## src/rtl/audio_meter_pkg.sv

```systemverilog
// Shared types for the audio level/frequency meter: FSM states and the
// default-configuration per-channel sample and result layouts.
package audio_meter_pkg;

    typedef enum logic [1:0] {
        IDLE    = 2'd0,
        PRIME   = 2'd1,
        MEASURE = 2'd2,
        DONE    = 2'd3
    } state_e;

    localparam int DEF_SMPL_W = 16;
    localparam int DEF_CNT_W  = 12;
    localparam int DEF_IDX_W  = 11;

    typedef logic signed [DEF_SMPL_W-1:0] sample_t;

    typedef struct packed {
        sample_t                max_v;
        sample_t                min_v;
        logic [DEF_CNT_W-1:0]   cnt;
        logic [DEF_IDX_W-1:0]   span;
        logic                   sat;
    } ch_result_t;

endpackage

```

## src/rtl/audio_meter_if.sv

```systemverilog
// Sample/control/result bundle of audio_meter; the master drives the strobes,
// the slave (the meter) returns status and per-channel results.
interface audio_meter_if
    import audio_meter_pkg::*;
#(
    parameter int NUM_CH = 2,
    parameter int SMPL_W = 16,
    parameter int CNT_W  = 12,
    parameter int IDX_W  = 11
);
    // start and smpl_vld are single-cycle strobes with no back-pressure: the
    // meter always samples them; start is simply dropped while busy is high.
    logic                       start;
    logic                       smpl_vld;
    logic [NUM_CH*SMPL_W-1:0]   smpl;
    logic                       busy;
    logic                       done;
    logic [NUM_CH*SMPL_W-1:0]   peak_max;
    logic [NUM_CH*SMPL_W-1:0]   peak_min;
    logic [NUM_CH*CNT_W-1:0]    xing_cnt;
    logic [NUM_CH*IDX_W-1:0]    xing_span;
    logic [NUM_CH-1:0]          cnt_sat;
    state_e                     state_dbg;

    modport master (
        output start, smpl_vld, smpl,
        input  busy, done, peak_max, peak_min, xing_cnt, xing_span, cnt_sat, state_dbg
    );

    modport slave (
        input  start, smpl_vld, smpl,
        output busy, done, peak_max, peak_min, xing_cnt, xing_span, cnt_sat, state_dbg
    );

endinterface

```

## src/rtl/audio_meter_ch.sv

```systemverilog
// One channel of the meter: peak tracking, sign-change counting and crossing
// span. Hysteretic sign detection is built when METER_HYST_EN is defined.
module audio_meter_ch
    import audio_meter_pkg::*;
#(
    parameter int SMPL_W = 16,
    parameter int CNT_W  = 12,
    parameter int IDX_W  = 11
`ifdef METER_HYST_EN
    ,
    parameter int HYST   = 100
`endif
) (
    input  logic                     clk,
    input  logic                     rst,
    input  logic                     prime,
    input  logic                     step,
    input  logic                     latch,
    input  logic [IDX_W-1:0]         idx,
    input  logic signed [SMPL_W-1:0] sample,
    output logic signed [SMPL_W-1:0] res_max,
    output logic signed [SMPL_W-1:0] res_min,
    output logic [CNT_W-1:0]         res_cnt,
    output logic [IDX_W-1:0]         res_span,
    output logic                     res_sat
);

    typedef struct packed {
        logic signed [SMPL_W-1:0] max_v;
        logic signed [SMPL_W-1:0] min_v;
        logic [CNT_W-1:0]         cnt;
        logic [IDX_W-1:0]         span;
        logic                     sat;
    } res_t;

    localparam logic [CNT_W-1:0] CNT_MAX = '1;

    logic signed [SMPL_W-1:0] max_q, max_d, min_q, min_d;
    logic                     known_q, known_d, neg_q, neg_d;
    logic [CNT_W-1:0]         cnt_q, cnt_d;
    logic                     sat_q, sat_d;
    logic [IDX_W-1:0]         first_q, first_d, last_q, last_d;
    res_t                     res_q, res_d;
    logic                     cur_valid;
    logic                     cur_neg;

`ifdef METER_HYST_EN
    localparam logic signed [SMPL_W-1:0] HYST_P = SMPL_W'(HYST);
    localparam logic signed [SMPL_W-1:0] HYST_N = -SMPL_W'(HYST);

    // Samples inside the band carry no sign information at all.
    assign cur_valid = (sample > HYST_P) || (sample < HYST_N);
    assign cur_neg   = (sample < HYST_N);
`else
    assign cur_valid = 1'b1;
    assign cur_neg   = sample[SMPL_W-1];
`endif

    always_comb begin
        max_d   = max_q;
        min_d   = min_q;
        known_d = known_q;
        neg_d   = neg_q;
        cnt_d   = cnt_q;
        sat_d   = sat_q;
        first_d = first_q;
        last_d  = last_q;
        res_d   = res_q;
        if (prime) begin
            max_d   = sample;
            min_d   = sample;
            known_d = cur_valid;
            neg_d   = cur_neg;
            cnt_d   = '0;
            sat_d   = 1'b0;
            first_d = '0;
            last_d  = '0;
        end else if (step) begin
            if (sample > max_q) max_d = sample;
            if (sample < min_q) min_d = sample;
            if (cur_valid) begin
                if (!known_q) begin
                    // First decisive sample only establishes the reference sign.
                    known_d = 1'b1;
                    neg_d   = cur_neg;
                end else if (cur_neg != neg_q) begin
                    neg_d  = cur_neg;
                    last_d = idx;
                    if (cnt_q == '0) first_d = idx;
                    if (cnt_q != CNT_MAX) cnt_d = cnt_q + 1'b1;
                    if (cnt_q >= CNT_MAX - 1'b1) sat_d = 1'b1;
                end
            end
        end
        // Results are taken from the next-state values so they appear with done.
        if (latch) begin
            res_d.max_v = max_d;
            res_d.min_v = min_d;
            res_d.cnt   = cnt_d;
            res_d.span  = (cnt_d != '0) ? (last_d - first_d) : '0;
            res_d.sat   = sat_d;
        end
    end

    always_ff @(posedge clk) begin
        if (rst) begin
            max_q   <= '0;
            min_q   <= '0;
            known_q <= 1'b0;
            neg_q   <= 1'b0;
            cnt_q   <= '0;
            sat_q   <= 1'b0;
            first_q <= '0;
            last_q  <= '0;
            res_q   <= '0;
        end else begin
            max_q   <= max_d;
            min_q   <= min_d;
            known_q <= known_d;
            neg_q   <= neg_d;
            cnt_q   <= cnt_d;
            sat_q   <= sat_d;
            first_q <= first_d;
            last_q  <= last_d;
            res_q   <= res_d;
        end
    end

    assign res_max  = res_q.max_v;
    assign res_min  = res_q.min_v;
    assign res_cnt  = res_q.cnt;
    assign res_span = res_q.span;
    assign res_sat  = res_q.sat;

endmodule

```

## src/rtl/audio_meter.sv

```systemverilog
// Multi-channel audio meter top: window FSM and sample index shared by all
// channels. Hysteresis is enabled by defining METER_HYST_EN.
module audio_meter
    import audio_meter_pkg::*;
#(
    parameter int NUM_CH = 2,
    parameter int SMPL_W = 16,
    parameter int WINDOW = 2000,
    parameter int CNT_W  = 12
`ifdef METER_HYST_EN
    ,
    parameter int HYST   = 100
`endif
) (
    input  logic          clk,
    input  logic          rst,
    audio_meter_if.slave  bus
);

    localparam int IDX_W = $clog2(WINDOW);
    localparam logic [IDX_W-1:0] LAST_IDX = IDX_W'(WINDOW - 1);

    state_e           state_q, state_d;
    logic [IDX_W-1:0] idx_q, idx_d;
    logic             prime, step, latch;

    logic signed [SMPL_W-1:0] max_arr  [NUM_CH];
    logic signed [SMPL_W-1:0] min_arr  [NUM_CH];
    logic [CNT_W-1:0]         cnt_arr  [NUM_CH];
    logic [IDX_W-1:0]         span_arr [NUM_CH];
    logic [NUM_CH-1:0]        sat_vec;

    always_comb begin
        state_d  = state_q;
        idx_d    = idx_q;
        prime    = 1'b0;
        step     = 1'b0;
        latch    = 1'b0;
        bus.busy = (state_q != IDLE);
        bus.done = 1'b0;
        case (state_q)
            IDLE: begin
                // A strobe arriving with start is not part of the window.
                if (bus.start) state_d = PRIME;
            end
            PRIME: begin
                if (bus.smpl_vld) begin
                    prime   = 1'b1;
                    idx_d   = IDX_W'(1);
                    state_d = MEASURE;
                end
            end
            MEASURE: begin
                if (bus.smpl_vld) begin
                    step = 1'b1;
                    if (idx_q == LAST_IDX) begin
                        latch   = 1'b1;
                        idx_d   = '0;
                        state_d = DONE;
                    end else begin
                        idx_d = idx_q + 1'b1;
                    end
                end
            end
            DONE: begin
                bus.done = 1'b1;
                state_d  = IDLE;
            end
            default: state_d = IDLE;
        endcase
    end

    always_ff @(posedge clk) begin
        if (rst) begin
            state_q <= IDLE;
            idx_q   <= '0;
        end else begin
            state_q <= state_d;
            idx_q   <= idx_d;
        end
    end

    assign bus.state_dbg = state_q;

    for (genvar c = 0; c < NUM_CH; c++) begin : g_ch
        audio_meter_ch #(
            .SMPL_W (SMPL_W),
            .CNT_W  (CNT_W),
            .IDX_W  (IDX_W)
`ifdef METER_HYST_EN
            ,
            .HYST   (HYST)
`endif
        ) u_ch (
            .clk      (clk),
            .rst      (rst),
            .prime    (prime),
            .step     (step),
            .latch    (latch),
            .idx      (idx_q),
            .sample   (bus.smpl[c*SMPL_W +: SMPL_W]),
            .res_max  (max_arr[c]),
            .res_min  (min_arr[c]),
            .res_cnt  (cnt_arr[c]),
            .res_span (span_arr[c]),
            .res_sat  (sat_vec[c])
        );
    end

    always_comb begin
        bus.peak_max  = '0;
        bus.peak_min  = '0;
        bus.xing_cnt  = '0;
        bus.xing_span = '0;
        for (int c = 0; c < NUM_CH; c++) begin
            bus.peak_max[c*SMPL_W +: SMPL_W] = max_arr[c];
            bus.peak_min[c*SMPL_W +: SMPL_W] = min_arr[c];
            bus.xing_cnt[c*CNT_W +: CNT_W]   = cnt_arr[c];
            bus.xing_span[c*IDX_W +: IDX_W]  = span_arr[c];
        end
    end

    assign bus.cnt_sat = sat_vec;

endmodule

```

## src/flat_wrapper.sv

```systemverilog
// flat-port wrapper written by rule: the top's interface ports become plain ports
module audio_meter_flat import audio_meter_pkg::*;
#(
    parameter int NUM_CH = 2,
    parameter int SMPL_W = 16,
    parameter int WINDOW = 2000,
    parameter int CNT_W  = 12

)
  (clk, rst, bus_start, bus_smpl_vld, bus_smpl, bus_busy, bus_done, bus_peak_max, bus_peak_min, bus_xing_cnt, bus_xing_span, bus_cnt_sat, bus_state_dbg);
  audio_meter_if #(.NUM_CH(NUM_CH), .SMPL_W(SMPL_W), .CNT_W(CNT_W), .IDX_W(($clog2(WINDOW)))) bus_i ();
  input  logic clk;
  input  logic rst;
  input wire logic [$bits(bus_i.start)-1:0] bus_start;
  input wire logic [$bits(bus_i.smpl_vld)-1:0] bus_smpl_vld;
  input wire logic [$bits(bus_i.smpl)-1:0] bus_smpl;
  output wire logic [$bits(bus_i.busy)-1:0] bus_busy;
  output wire logic [$bits(bus_i.done)-1:0] bus_done;
  output wire logic [$bits(bus_i.peak_max)-1:0] bus_peak_max;
  output wire logic [$bits(bus_i.peak_min)-1:0] bus_peak_min;
  output wire logic [$bits(bus_i.xing_cnt)-1:0] bus_xing_cnt;
  output wire logic [$bits(bus_i.xing_span)-1:0] bus_xing_span;
  output wire logic [$bits(bus_i.cnt_sat)-1:0] bus_cnt_sat;
  output wire logic [$bits(bus_i.state_dbg)-1:0] bus_state_dbg;
  assign bus_i.start = bus_start;
  assign bus_i.smpl_vld = bus_smpl_vld;
  assign bus_i.smpl = bus_smpl;
  assign bus_busy = bus_i.busy;
  assign bus_done = bus_i.done;
  assign bus_peak_max = bus_i.peak_max;
  assign bus_peak_min = bus_i.peak_min;
  assign bus_xing_cnt = bus_i.xing_cnt;
  assign bus_xing_span = bus_i.xing_span;
  assign bus_cnt_sat = bus_i.cnt_sat;
  assign bus_state_dbg = bus_i.state_dbg;
  audio_meter #(.NUM_CH(NUM_CH), .SMPL_W(SMPL_W), .WINDOW(WINDOW), .CNT_W(CNT_W)) u_core (.clk(clk), .rst(rst), .bus(bus_i));
endmodule
```

## config.mk

```make
export PLATFORM = ihp-sg13g2
export DESIGN_NAME = audio_meter_flat
export DESIGN_NICKNAME = d
export VERILOG_FILES = /design/src/rtl/audio_meter_pkg.sv /design/src/rtl/audio_meter_if.sv /design/src/rtl/audio_meter_ch.sv /design/src/rtl/audio_meter.sv /design/src/flat_wrapper.sv
export SDC_FILE = /design/constraint.sdc
export NUM_CORES = 1
export LEC_CHECK = 0
export ABC_AREA = 0
export BUFFER_PORTS_ARGS = -buffer_cell sg13g2_buf_4
export CAP_MARGIN = 20
export CELL_PAD_IN_SITES_DETAIL_PLACEMENT = 1
export CELL_PAD_IN_SITES_GLOBAL_PLACEMENT = 1
export CORE_UTILIZATION = 41
export CTS_BUF_LIST = sg13g2_buf_4
export DETAILED_ROUTE_END_ITERATION = 7
export PLACE_DENSITY_LB_ADDON = 0.1
export SETUP_SLACK_MARGIN = 0.5
export SLEW_MARGIN = 10
export SYNTH_ARGS = -nofsm -noshare
export SYNTH_HDL_FRONTEND = slang
export SYNTH_SLANG_ARGS = --single-unit
```

## constraint.sdc

```tcl
create_clock -name clk -period 3.3 [get_ports clk]
set_clock_uncertainty 0.05 [all_clocks]
set_input_delay 0.33 -clock clk [delete_from_list [all_inputs] [get_ports clk]]
set_output_delay 0.33 -clock clk [all_outputs]
set_load 0.03 [all_outputs]
```

==> results of run 1 <==
==> worst paths after layout <==
check | startpoint | to | slack (ns) | cells after the start
max reg2reg | u_core.bus.state_dbg[1] | u_core.g_ch[0].u_ch.res_span[10] | 0.71 | 15
min reg2reg | u_core.g_ch[0].u_ch.res_cnt[10] | u_core.g_ch[0].u_ch.res_cnt[10] | 0.26 | 2
min | bus_smpl[11] | u_core.g_ch[0].u_ch.min_q[11] | 0.14 | 3
max | bus_smpl[31] | u_core.g_ch[1].u_ch.res_span[10] | 0.60 | 14
==> through the flow <==
step	instances	power (W)	area, um2
after global placement	2124	0.00474	30600
after floorplan	1979	0.00465	28700
after global routing	2231	0.00652	31800
after detailed placement	2124	0.00475	30600
final	2231	0.00631	31800
after CTS	2220	0.00632	31700
==> critical path, stage by stage <==
cell and delay, ns:
dlygate4sd3_1 0.38, buf_4 0.12, xor2_1 0.16, nand3_1 0.17
buf_1 0.18, nor2_1 0.22, o21ai_1 0.22, nor4_1 0.24
nor4_2 0.12, a22oi_1 0.21, nand3_1 0.14, a21o_2 0.17
a221oi_1 0.15, a21o_1 0.13
==> logic make-up (layout without fill, tap and decap cells) <==
logic type             count (synthesis)  after routing  synth area share [%]
AND/OR/NAND/NOR                      806            806                  25.9
AO/OA/AOI/OAI                        308            308                  11.6
flip-flops                           262            262                  47.8
buffers and inverters                206            458                  6.31
multiplexers                          75             75                  5.08
XOR/XNOR                              60             60                  3.25
other                                  1            262                0.0271
==> sequential cells by signal (all words and copies together), names as in the netlist, 11 cells and up <==
register and flops:
u_core.g_ch.u_ch.cnt_q 24, u_core.g_ch.u_ch.first_q 22, u_core.g_ch.u_ch.last_q 22, u_core.g_ch.u_ch.max_q 32, u_core.g_ch.u_ch.min_q 32, u_core.g_ch.u_ch.res_cnt 24
u_core.g_ch.u_ch.res_max 32, u_core.g_ch.u_ch.res_min 32, u_core.g_ch.u_ch.res_span 22, u_core.idx_q 11
==> synth_stat cells (11+ instances only) <==
master	count	area [um2]
a21o_1	22	279
a21oi_1	111	1010
a221oi_1	29	421
a22oi_1	36	391
and2_1	69	626
and4_1	12	174
buf_1	101	733
buf_2	16	145
buf_8	11	259
dfrbpq_1	262	12800
inv_1	67	365
mux2_1	74	1340
nand2_1	142	1030
nand2b_1	39	354
nand3_1	42	381
nand3b_1	12	152
nand4_1	33	359
nor2_1	262	1900
nor2b_1	68	617
nor3_1	64	581
nor4_1	27	294
o21ai_1	108	980
xnor2_1	38	552
xor2_1	22	319
==> cell type report <==
class / instances / area [um2]
Fill cell: 4568 / 32900
Sequential cell: 262 / 12800
Multi-Input combinational cell: 1249 / 12300
Timing Repair Buffer: 296 / 3290
Tie cell: 262 / 1900
Clock buffer: 65 / 943
Inverter: 67 / 365
Clock inverter: 30 / 180
==> power by group through the flow <==
stage                     Combinational [W]  Sequential (W)  Clock (W)
final                              0.000349         0.00435    0.00161
after global routing               0.000390         0.00435    0.00178
after CTS                          0.000344         0.00435    0.00163
after detailed placement           0.000341         0.00441          0
after global placement             0.000337         0.00441          0
after floorplan                    0.000246         0.00440          0
==> what timing repair did <==
action,in CTS,in global routing
hold endpoints to repair,0,6
pin swaps,1,5
hold buffers,0,3
setup buffers,1,8
gates resized for setup,0,1
gates cloned,0,0
endpoints found under the setup margin,1,14
==> metal layers <==
layer   share of wire, %  vias up
Metal1                 -     6764
Metal5             0.039        -
Metal3                43      207
Metal4               2.4        4
Metal2                55     5962
==> out/metrics.yaml, run 1 <==
timing:
  max_slew_margin_pct: 71.7
  tightest_slew_ns: 0.709
  drv_fanout: 0
  hold_violations: 0
  rsz0062_at_grt: "no"
  fin_ws_ns: 0.597
  fin_setup_tns_ns: 0
  finalCriticalPeriod_ns: 2.70
  period_share_pct: 81.9
  max_freq_mhz: 370
  setup_viol_count_final: 0
  slew_viol_final: 0
  finalHoldWorstSlack_ns: 0.139
global_route:
  grt_pass1_wl_um: 95500
  grt_max_degree: 9
  globalRoutemetal2Util_pct: 24.3
  grtUsageTotal_pct: 9.48
  grt_pass1_vias: 13600
  metal4_usage_pct: 0.152
  grt-ovfl-total: 0
  grt_antenna_before_repair: 0
  grt.busiest_layer: "Metal2"
  use_metal3_pct: 14.4
outcome:
  status: "finished clean"
placed_design:
  place_hpwl_um: 49300
  io_buffers: 151
  dp_slack_ns: 0.346
  gp_congestion: 0.456
clocking:
  clk_pin_slew_worst_paths_ns: 0.05
  htree_levels: 3
  cts_max_path_buffers: 3
  cts_buffers: 59
  cts_num_sinks: 262
  clk_latency_ns: 0.44
  cts_tree: "built"
  root_buffer: "buf_4"
worst_setup_path:
  crit_arrival_ns: 2.96
  crit_required_ns: 3.56
  cp-end-kind: "register"
  criticalPathCategory: "in -> reg"
  cp_max_fo: 8
  critPathLaunchType: "primary input"
floorplan:
  rows: 67
  core_area_um2: 64700
  die_area_um2: 84600
  nWellTaps: 0
  start_util_pct: 41.5
  die_x_um: 291
  die_height_um: 291
  num_io_pins: 152
detailed_routing:
  drt_wl_total_um: 61800
  wl_per_cell_um: 27.7
  metal2_length_um: 33900
  routed-wl-metal4_um: 1470
  ant_nets: 0
  drc: 0
  vias: 12900
  drt_iter0_markers: 686
  wl_metal3_um: 26300
  via_per_inst: 5.80
  first_pass_iters: 5
power:
  swShare_pct: 17.2
  power.internal_w: 0.00522
  leakagePower_nw: 1980
  clkPwrFrac_pct: 25.5
  pwr-share-comb_pct: 5.5
  power_switching_w: 0.00109
  ir_drop_mv: 5.42
  seq_power_share_pct: 69.0
  p_per_area_nw_per_um2: 198
layout:
  antenna_cells: 0
  postLayoutCoreUtil_pct: 49.2
  finalNetCount: 2233
  layout_common_cells: "262 x nor2_1, 262 x dfrbpq_1, 262 x tiehi"
  layout-drive-gt1-share_pct: 11.0
  syn_to_final_growth_pct: 18.6
synth:
  synth.distinct_cells: 39
  ys_seq_elements: 262
  yosysWarnings: 1
  syn_inst: 1718
  synthFlopType: "dfrbpq_1"
  seq_area_frac_synth_pct: 47.8
  syn_avg_cell_area_um2: 15.6
  syn_area_um2: 26800
job:
  cap_viol_max_count: 0
hold_path:
  holdCritPathClass: "in -> reg"
No activity file was read; power rests on OpenSTA's default activity.
==> run 2: changes to the inputs <==
ABC_AREA = 1   (was 0)
clock period = 2.6 ns   (was 3.3 ns; I/O delays follow)
==> out/metrics.yaml, run 2 <==
timing:
  hold_violations: 0  # unchanged
  rsz0062_at_grt: "yes"
  period_share_pct: 89.8
  fin_setup_tns_ns: 0  # unchanged
  max_slew_margin_pct: 88.4  # +17 points
  max_freq_mhz: 428
  tightest_slew_ns: 0.290  # -0.419 ns
  finalCriticalPeriod_ns: 2.34
  drv_fanout: 0  # unchanged
  slew_viol_final: 0  # unchanged
  setup_viol_count_final: 0  # unchanged
layout:
  layout_commonest_cell: "tiehi"
  postLayoutCoreUtil_pct: 54.9  # +5.7 points
  layout-drive-gt1-share_pct: 18.3  # +7.3 points
  antenna_cells: 0  # unchanged
  finalNetCount: 2396  # +7.3%
  syn_to_final_growth_pct: 32.6
  layout_common_cells: "262 x tiehi, 254 x buf_1, 252 x dfrbpq_1"
floorplan:
  core_area_um2: 58900  # -9.0%
  nWellTaps: 0  # unchanged
  num_io_pins: 152  # unchanged
  die_height_um: 279  # -4.1%
  rows: 64  # -4.5%
  die_x_um: 279  # -4.1%
  start_util_pct: 41.4  # -0.062 points
  die_area_um2: 77800  # -8.0%
clocking:
  htree_levels: 3  # unchanged
  clk_pin_slew_worst_paths_ns: 0.05  # about the same
  cts_num_sinks: 262  # unchanged
  clk_latency_ns: 0.40  # -0.04 ns
  root_buffer: "buf_4"
  cts_tree: "built"
  cts_buffers: 58  # -1.7%
  cts_max_path_buffers: 3  # unchanged
global_route:
  grtUsageTotal_pct: 9.97  # +0.49 points
  grt_pass1_wl_um: 92400  # -3.2%
  grt-ovfl-total: 0  # unchanged
  grt_antenna_before_repair: 0  # unchanged
  grt_max_degree: 9  # unchanged
  grt_pass1_vias: 13500  # -0.62%
detailed_routing:
  via_per_inst: 5.43  # -6.4%
  ant_nets: 0  # unchanged
  drt_wl_total_um: 61700  # about the same
  drc: 0  # unchanged
  wl_per_cell_um: 25.8  # -6.9%
  drt_iter0_markers: 675  # -1.6%
  vias: 13000  # +0.43%
  first_pass_iters: 4  # -1
placed_design:
  gp_congestion: 0.531  # +16%
  io_buffers: 151  # unchanged
  place_hpwl_um: 44500  # -9.8%
power:
  leakagePower_nw: 1580  # -20%
  ir_drop_mv: 8.16  # +51%
  power_w: 0.00912  # +45%
  p_per_area_nw_per_um2: 282  # +42%
synth:
  yosysTopAreaCell: "dfrbpq_1"
  synth_commonest_cells: "262 x dfrbpq_1, 240 x o21ai_1, 236 x nor2_1"
  yosysMostFrequentCell: "dfrbpq_1"
  syn_area_um2: 24400  # -9.1%
  ys_seq_elements: 262  # unchanged
  syn_avg_cell_area_um2: 14.7  # -5.6%
  yosysWarnings: 1  # unchanged
  synth_area_leaders: "dfrbpq_1 53%, o21ai_1 8.9%, nor2_1 7.0%"
  seq_area_frac_synth_pct: 52.6  # +4.8 points
  synthFlopType: "dfrbpq_1"
  syn_inst: 1654  # -3.7%
  synth.distinct_cells: 34  # -13%
  synth_top_area_share_pct: 52.6  # +4.8 points
worst_setup_path:
  crit_buf_inv: 9  # +6
  cp-end-kind: "register"
  cp_max_fo: 3  # -5
  critPathLaunchType: "register"
  crit_arrival_ns: 2.56  # -0.40 ns
  cp_top_family: "simple AND/OR/NAND/NOR gates"
  criticalPathCategory: "reg -> reg"
  crit_required_ns: 2.83  # -0.73 ns
  path_cells: "inv_1 > nand3_1 > nor2_2 > nor2b_2 > buf_2 > nor2_2 > or2_1 > nand2_2 > o21ai_1 > nand2_2 > nand3_1 > nand3_1 > buf_1 > buf_2 > buf_1 > buf_1 > buf_1 > buf_1 > buf_2 > a21o_1 > nand3_1 > a21oi_1"
  path_common_cell: "buf_1"
  cp_slowest_cell: "dfrbpq_1"
  max_stage_delay_ns: 0.20  # -0.18 ns
job:
  cap_viol_max_count: 0  # unchanged
hold_path:
  holdCritPathClass: "in -> reg"
outcome:
  status: "finished clean"
run 2: changes by cell type in the layout (fill, tap and decap cells not counted), sizes merged, moves of 54 or more:
cell	delta
nand2	+61
a21oi	+70
buf	+183
and2	-54
o21ai	+132
inv	+106
mux2	-75
run 2: path summary, 6_finish.rpt:
kind	startpoint	to	slack (ns)	cells past startpoint
hold reg to reg	u_core.g_ch[1].u_ch.res_span[4]	u_core.g_ch[1].u_ch.res_span[4]	0.26	2
setup / recovery	u_core.g_ch[1].u_ch.cnt_q[1]	u_core.g_ch[1].u_ch.res_span[5]	0.26	22
hold / removal	bus_smpl[15]	u_core.g_ch[0].u_ch.neg_q	0.05	3
setup reg to reg	u_core.g_ch[1].u_ch.cnt_q[1]	u_core.g_ch[1].u_ch.res_span[5]	0.26	22
run 2: layout make-up:
class	count	area (um2)
fill	4151	26500
sequential	262	12900
multi-input combinational	1124	10300
timing repair buffer	477	5220
tie	262	1900
inverter	175	996
clock buffer	65	943
clock inverter	28	172
run 2: through the flow:
step	setup slack (ns)	area, um2	hold slack [ns]	instances
after global placement	0.166	28700	0.244	2105
after CTS	0.456	31100	0.0373	2327
after floorplan	0.455	26300	0.225	1915
final	0.264	32300	0.0529	2393
after detailed placement	0.0612	28700	0.246	2105
after global routing	0.0653	32300	0.0166	2393
run 2: cell families after synthesis:
family                    count (synthesis)  synth area share, %
xor gates and xnor gates                 35                 2.08
and+or+nand+nor                         633                 20.8
DFF                                     262                 52.6
other                                     1               0.0298
AOI/OAI and AO/OA                       456                 17.3
buffers and inverters                   267                 7.11
run 2: repair_timing:
item	in CTS	in global routing
gates resized for setup	61	148
hold buffers	1	0
setup endpoints to repair	64	152
endpoints found under the hold margin	2	0
setup buffers	128	66
pin swaps	47	91
run 2: metal layers:
| layer | wire, um | track usage (%) | part of all wire [%] | vias up |
|---|---|---|---|---|
| Metal2 | 35800 | 26.4 | 58 | 5934 |
| Metal4 | 1590 | 0.0666 | 2.6 | 2 |
| Metal1 | - | - | - | 6836 |
| Metal3 | 24300 | 14.6 | 39 | 220 |
| Metal5 | 2 | 0 | 0.0032 | - |
run 2: power by group:
part / internal (W) / switching [W]
Combinational: 0.000496 / 0.000759
Sequential: 0.00572 / 0.000104
Clock: 0.000956 / 0.00108
Total: 0.00717 / 0.00194
run 2: worst min-delay path, cell delays in order:
cell	delay, ns
buf_4	0.07
nor2_1	0.09
nor3_1	0.05
==> run 3: changes to the inputs <==
RECOVER_POWER = 25   (was default)
TNS_END_PERCENT = 30   (was default)
==> out/metrics.yaml, run 3 (synthesis results as in run 2) <==
timing:
  period_share_pct: 90.8  # +0.96 points
  rsz0062_at_grt: "yes"
  tightest_slew_ns: 0.305  # +0.0150 ns
  finalCriticalPeriod_ns: 2.36  # +0.0249 ns
  max_freq_mhz: 424  # -1.1%
  fin_setup_tns_ns: 0  # unchanged
  setup_viol_count_final: 0  # unchanged
  fin_ws_ns: 0.239  # -0.0249 ns
  hold_violations: 0  # unchanged
  max_slew_margin_pct: 87.8  # -0.60 points
  drv_fanout: 0  # unchanged
  slew_viol_final: 0  # unchanged
worst_setup_path:
  max_stage_delay_ns: 0.20  # about the same
  cp_max_fo: 7  # +4
  crit_required_ns: 2.84  # about the same
  criticalPathCategory: "reg -> reg"
  r2r_start: "u_core.bus.state_dbg[0]"
  r2r_end: "u_core.g_ch[0].u_ch.res_span[2]"
  path_common_cell: "buf_1"
  path_cells: "inv_4 > buf_1 > nand3_1 > buf_8 > nor2_1 > nand3_1 > nand2_1 > nor2_2 > nor3_2 > o21ai_1 > buf_1 > buf_1 > buf_1 > buf_1 > buf_1 > buf_1 > buf_1 > buf_2 > buf_1 > buf_1 > buf_1 > o21ai_1 > nand2b_1 > a21oi_2"
  cp_slowest_cell: "dfrbpq_2"
  rr_worst_depth: 24  # +9.1%
  cp-end-kind: "register"
  critPathLaunchType: "register"
  crit_cells: 24  # +9.1%
  rrSetupSlack_ns: 0.24  # -0.02 ns
  cp_top_family: "buffers and inverters"
  crit_buf_inv: 14  # +5
  crit_arrival_ns: 2.60  # +0.04 ns
job:
  cap_viol_max_count: 0  # unchanged
layout:
  syn_to_final_growth_pct: 26.9
  layout_common_cells: "340 x buf_1, 262 x tiehi, 258 x dfrbpq_1"
  antenna_cells: 0  # unchanged
  postLayoutCoreUtil_pct: 52.6  # -2.4 points
  fin_cells: 2367  # -1.1%
  finalNetCount: 2361  # -1.5%
  layout_commonest_cell: "buf_1"
  layout-drive-gt1-share_pct: 11.8  # -6.5 points
floorplan:
  die_area_um2: 77800  # unchanged
  die_height_um: 279  # unchanged
  core_area_um2: 58900  # unchanged
  num_io_pins: 152  # unchanged
  rows: 64  # unchanged
  die_x_um: 279  # unchanged
  nWellTaps: 0  # unchanged
  start_util_pct: 41.4  # unchanged
placed_design:
  place_hpwl_um: 44900  # +0.90%
  gp_congestion: 0.523  # -1.6%
  io_buffers: 151  # unchanged
  place_inst: 2108  # +0.14%
  dp_slack_ns: -0.0978  # -0.159 ns
detailed_routing:
  drt_iter0_markers: 597  # -12%
  first_pass_iters: 5  # +1
  ant_nets: 0  # unchanged
  via_per_inst: 5.43  # about the same
  drc: 0  # unchanged
  drt_wl_total_um: 59300  # -3.9%
  vias: 12900  # -1.1%
  wl_per_cell_um: 25.1  # -2.8%
global_route:
  grt_pass1_vias: 13400  # -1.2%
  grt_max_degree: 9  # unchanged
  grt-ovfl-total: 0  # unchanged
  grtUsageTotal_pct: 9.79  # -0.18 points
  grt_pass1_wl_um: 91100  # -1.4%
  grt_antenna_before_repair: 0  # unchanged
power:
  p_per_area_nw_per_um2: 293  # +3.9%
  ir_drop_mv: 5.68  # -30%
  leakagePower_nw: 1620  # +2.5%
clocking:
  cts_buffers: 59  # +1.7%
  root_buffer: "buf_4"
  clk_latency_ns: 0.41  # about the same
  clk_pin_slew_worst_paths_ns: 0.05  # about the same
  cts_max_path_buffers: 3  # unchanged
  cts_tree: "built"
  htree_levels: 3  # unchanged
  cts_num_sinks: 262  # unchanged
outcome:
  status: "finished clean"
hold_path:
  holdPathStages: 3  # unchanged
  min_to: "u_core.g_ch[1].u_ch.neg_q"
  min_from: "bus_smpl[31]"
  holdCritPathClass: "in -> reg"
## run 3: cell types whose count changed in the layout (fill, tap and decap cells not counted), sizes merged
cell,previous run,this run
buf,541,505
inv,203,213
## run 3: repair_timing
item / CTS / global route
gates resized for setup: 47 / 74
pin swaps: 38 / 64
setup buffers: 104 / 51
cloned: 0 / 0
hold endpoints to repair: 2 / 0
hold buffers: 1 / 0
endpoints found under the setup margin: 63 / 152
## run 3: layer usage
metal | global-route usage, % | vias up | wire, um
Metal1 | - | 6781 | -
Metal2 | 25.6 | 5875 | 34200
Metal3 | 14.6 | 193 | 23900
Metal4 | 0.0444 | 2 | 1200
Metal5 | 0 | - | 5
## run 3: final cells by class
class	instances	area, um2
fill	4284	27900
sequential	262	12800
multi-input combinational	1124	10100
timing repair buffer	441	3920
tie	262	1900
inverter	175	985
clock buffer	65	943
clock inverter	38	243
## run 3: worst max path at each step
stage                       startpoint                          endpoint  slack (ns)
4_1_cts        u_core.bus.state_dbg[0]   u_core.g_ch[1].u_ch.res_span[7]        0.34
3_5_place_dp              bus_smpl_vld   u_core.g_ch[1].u_ch.res_span[7]        -0.1
2_1_floorplan  u_core.bus.state_dbg[1]   u_core.g_ch[1].u_ch.res_span[3]        0.45
5_1_grt        u_core.bus.state_dbg[0]  u_core.g_ch[0].u_ch.res_span[10]        0.07
6_report       u_core.bus.state_dbg[0]   u_core.g_ch[0].u_ch.res_span[2]        0.24
3_3_place_gp              bus_smpl_vld   u_core.g_ch[1].u_ch.res_span[7]        0.03
## run 3: power breakdown
group / internal, W / switching, W
registers: 0.00572 / 0.000103
logic: 0.000421 / 0.000727
clock network: 0.000975 / 0.00112
## run 3: stage by stage
step | total power (W) | hold WS, ns | instance area (um2)
floorplan | 0.00654 | 0.225 | 26300
global placement | 0.00685 | 0.238 | 28700
detailed placement | 0.00688 | 0.250 | 28700
CTS | 0.00898 | 0.0305 | 30900
global route | 0.00943 | 0.00250 | 30900
finish | 0.00907 | 0.0505 | 30900
## run 3: worst min-delay path, stage by stage
cell and delay [ns]:
buf_4 0.08, nor2_1 0.09, nor3_1 0.05
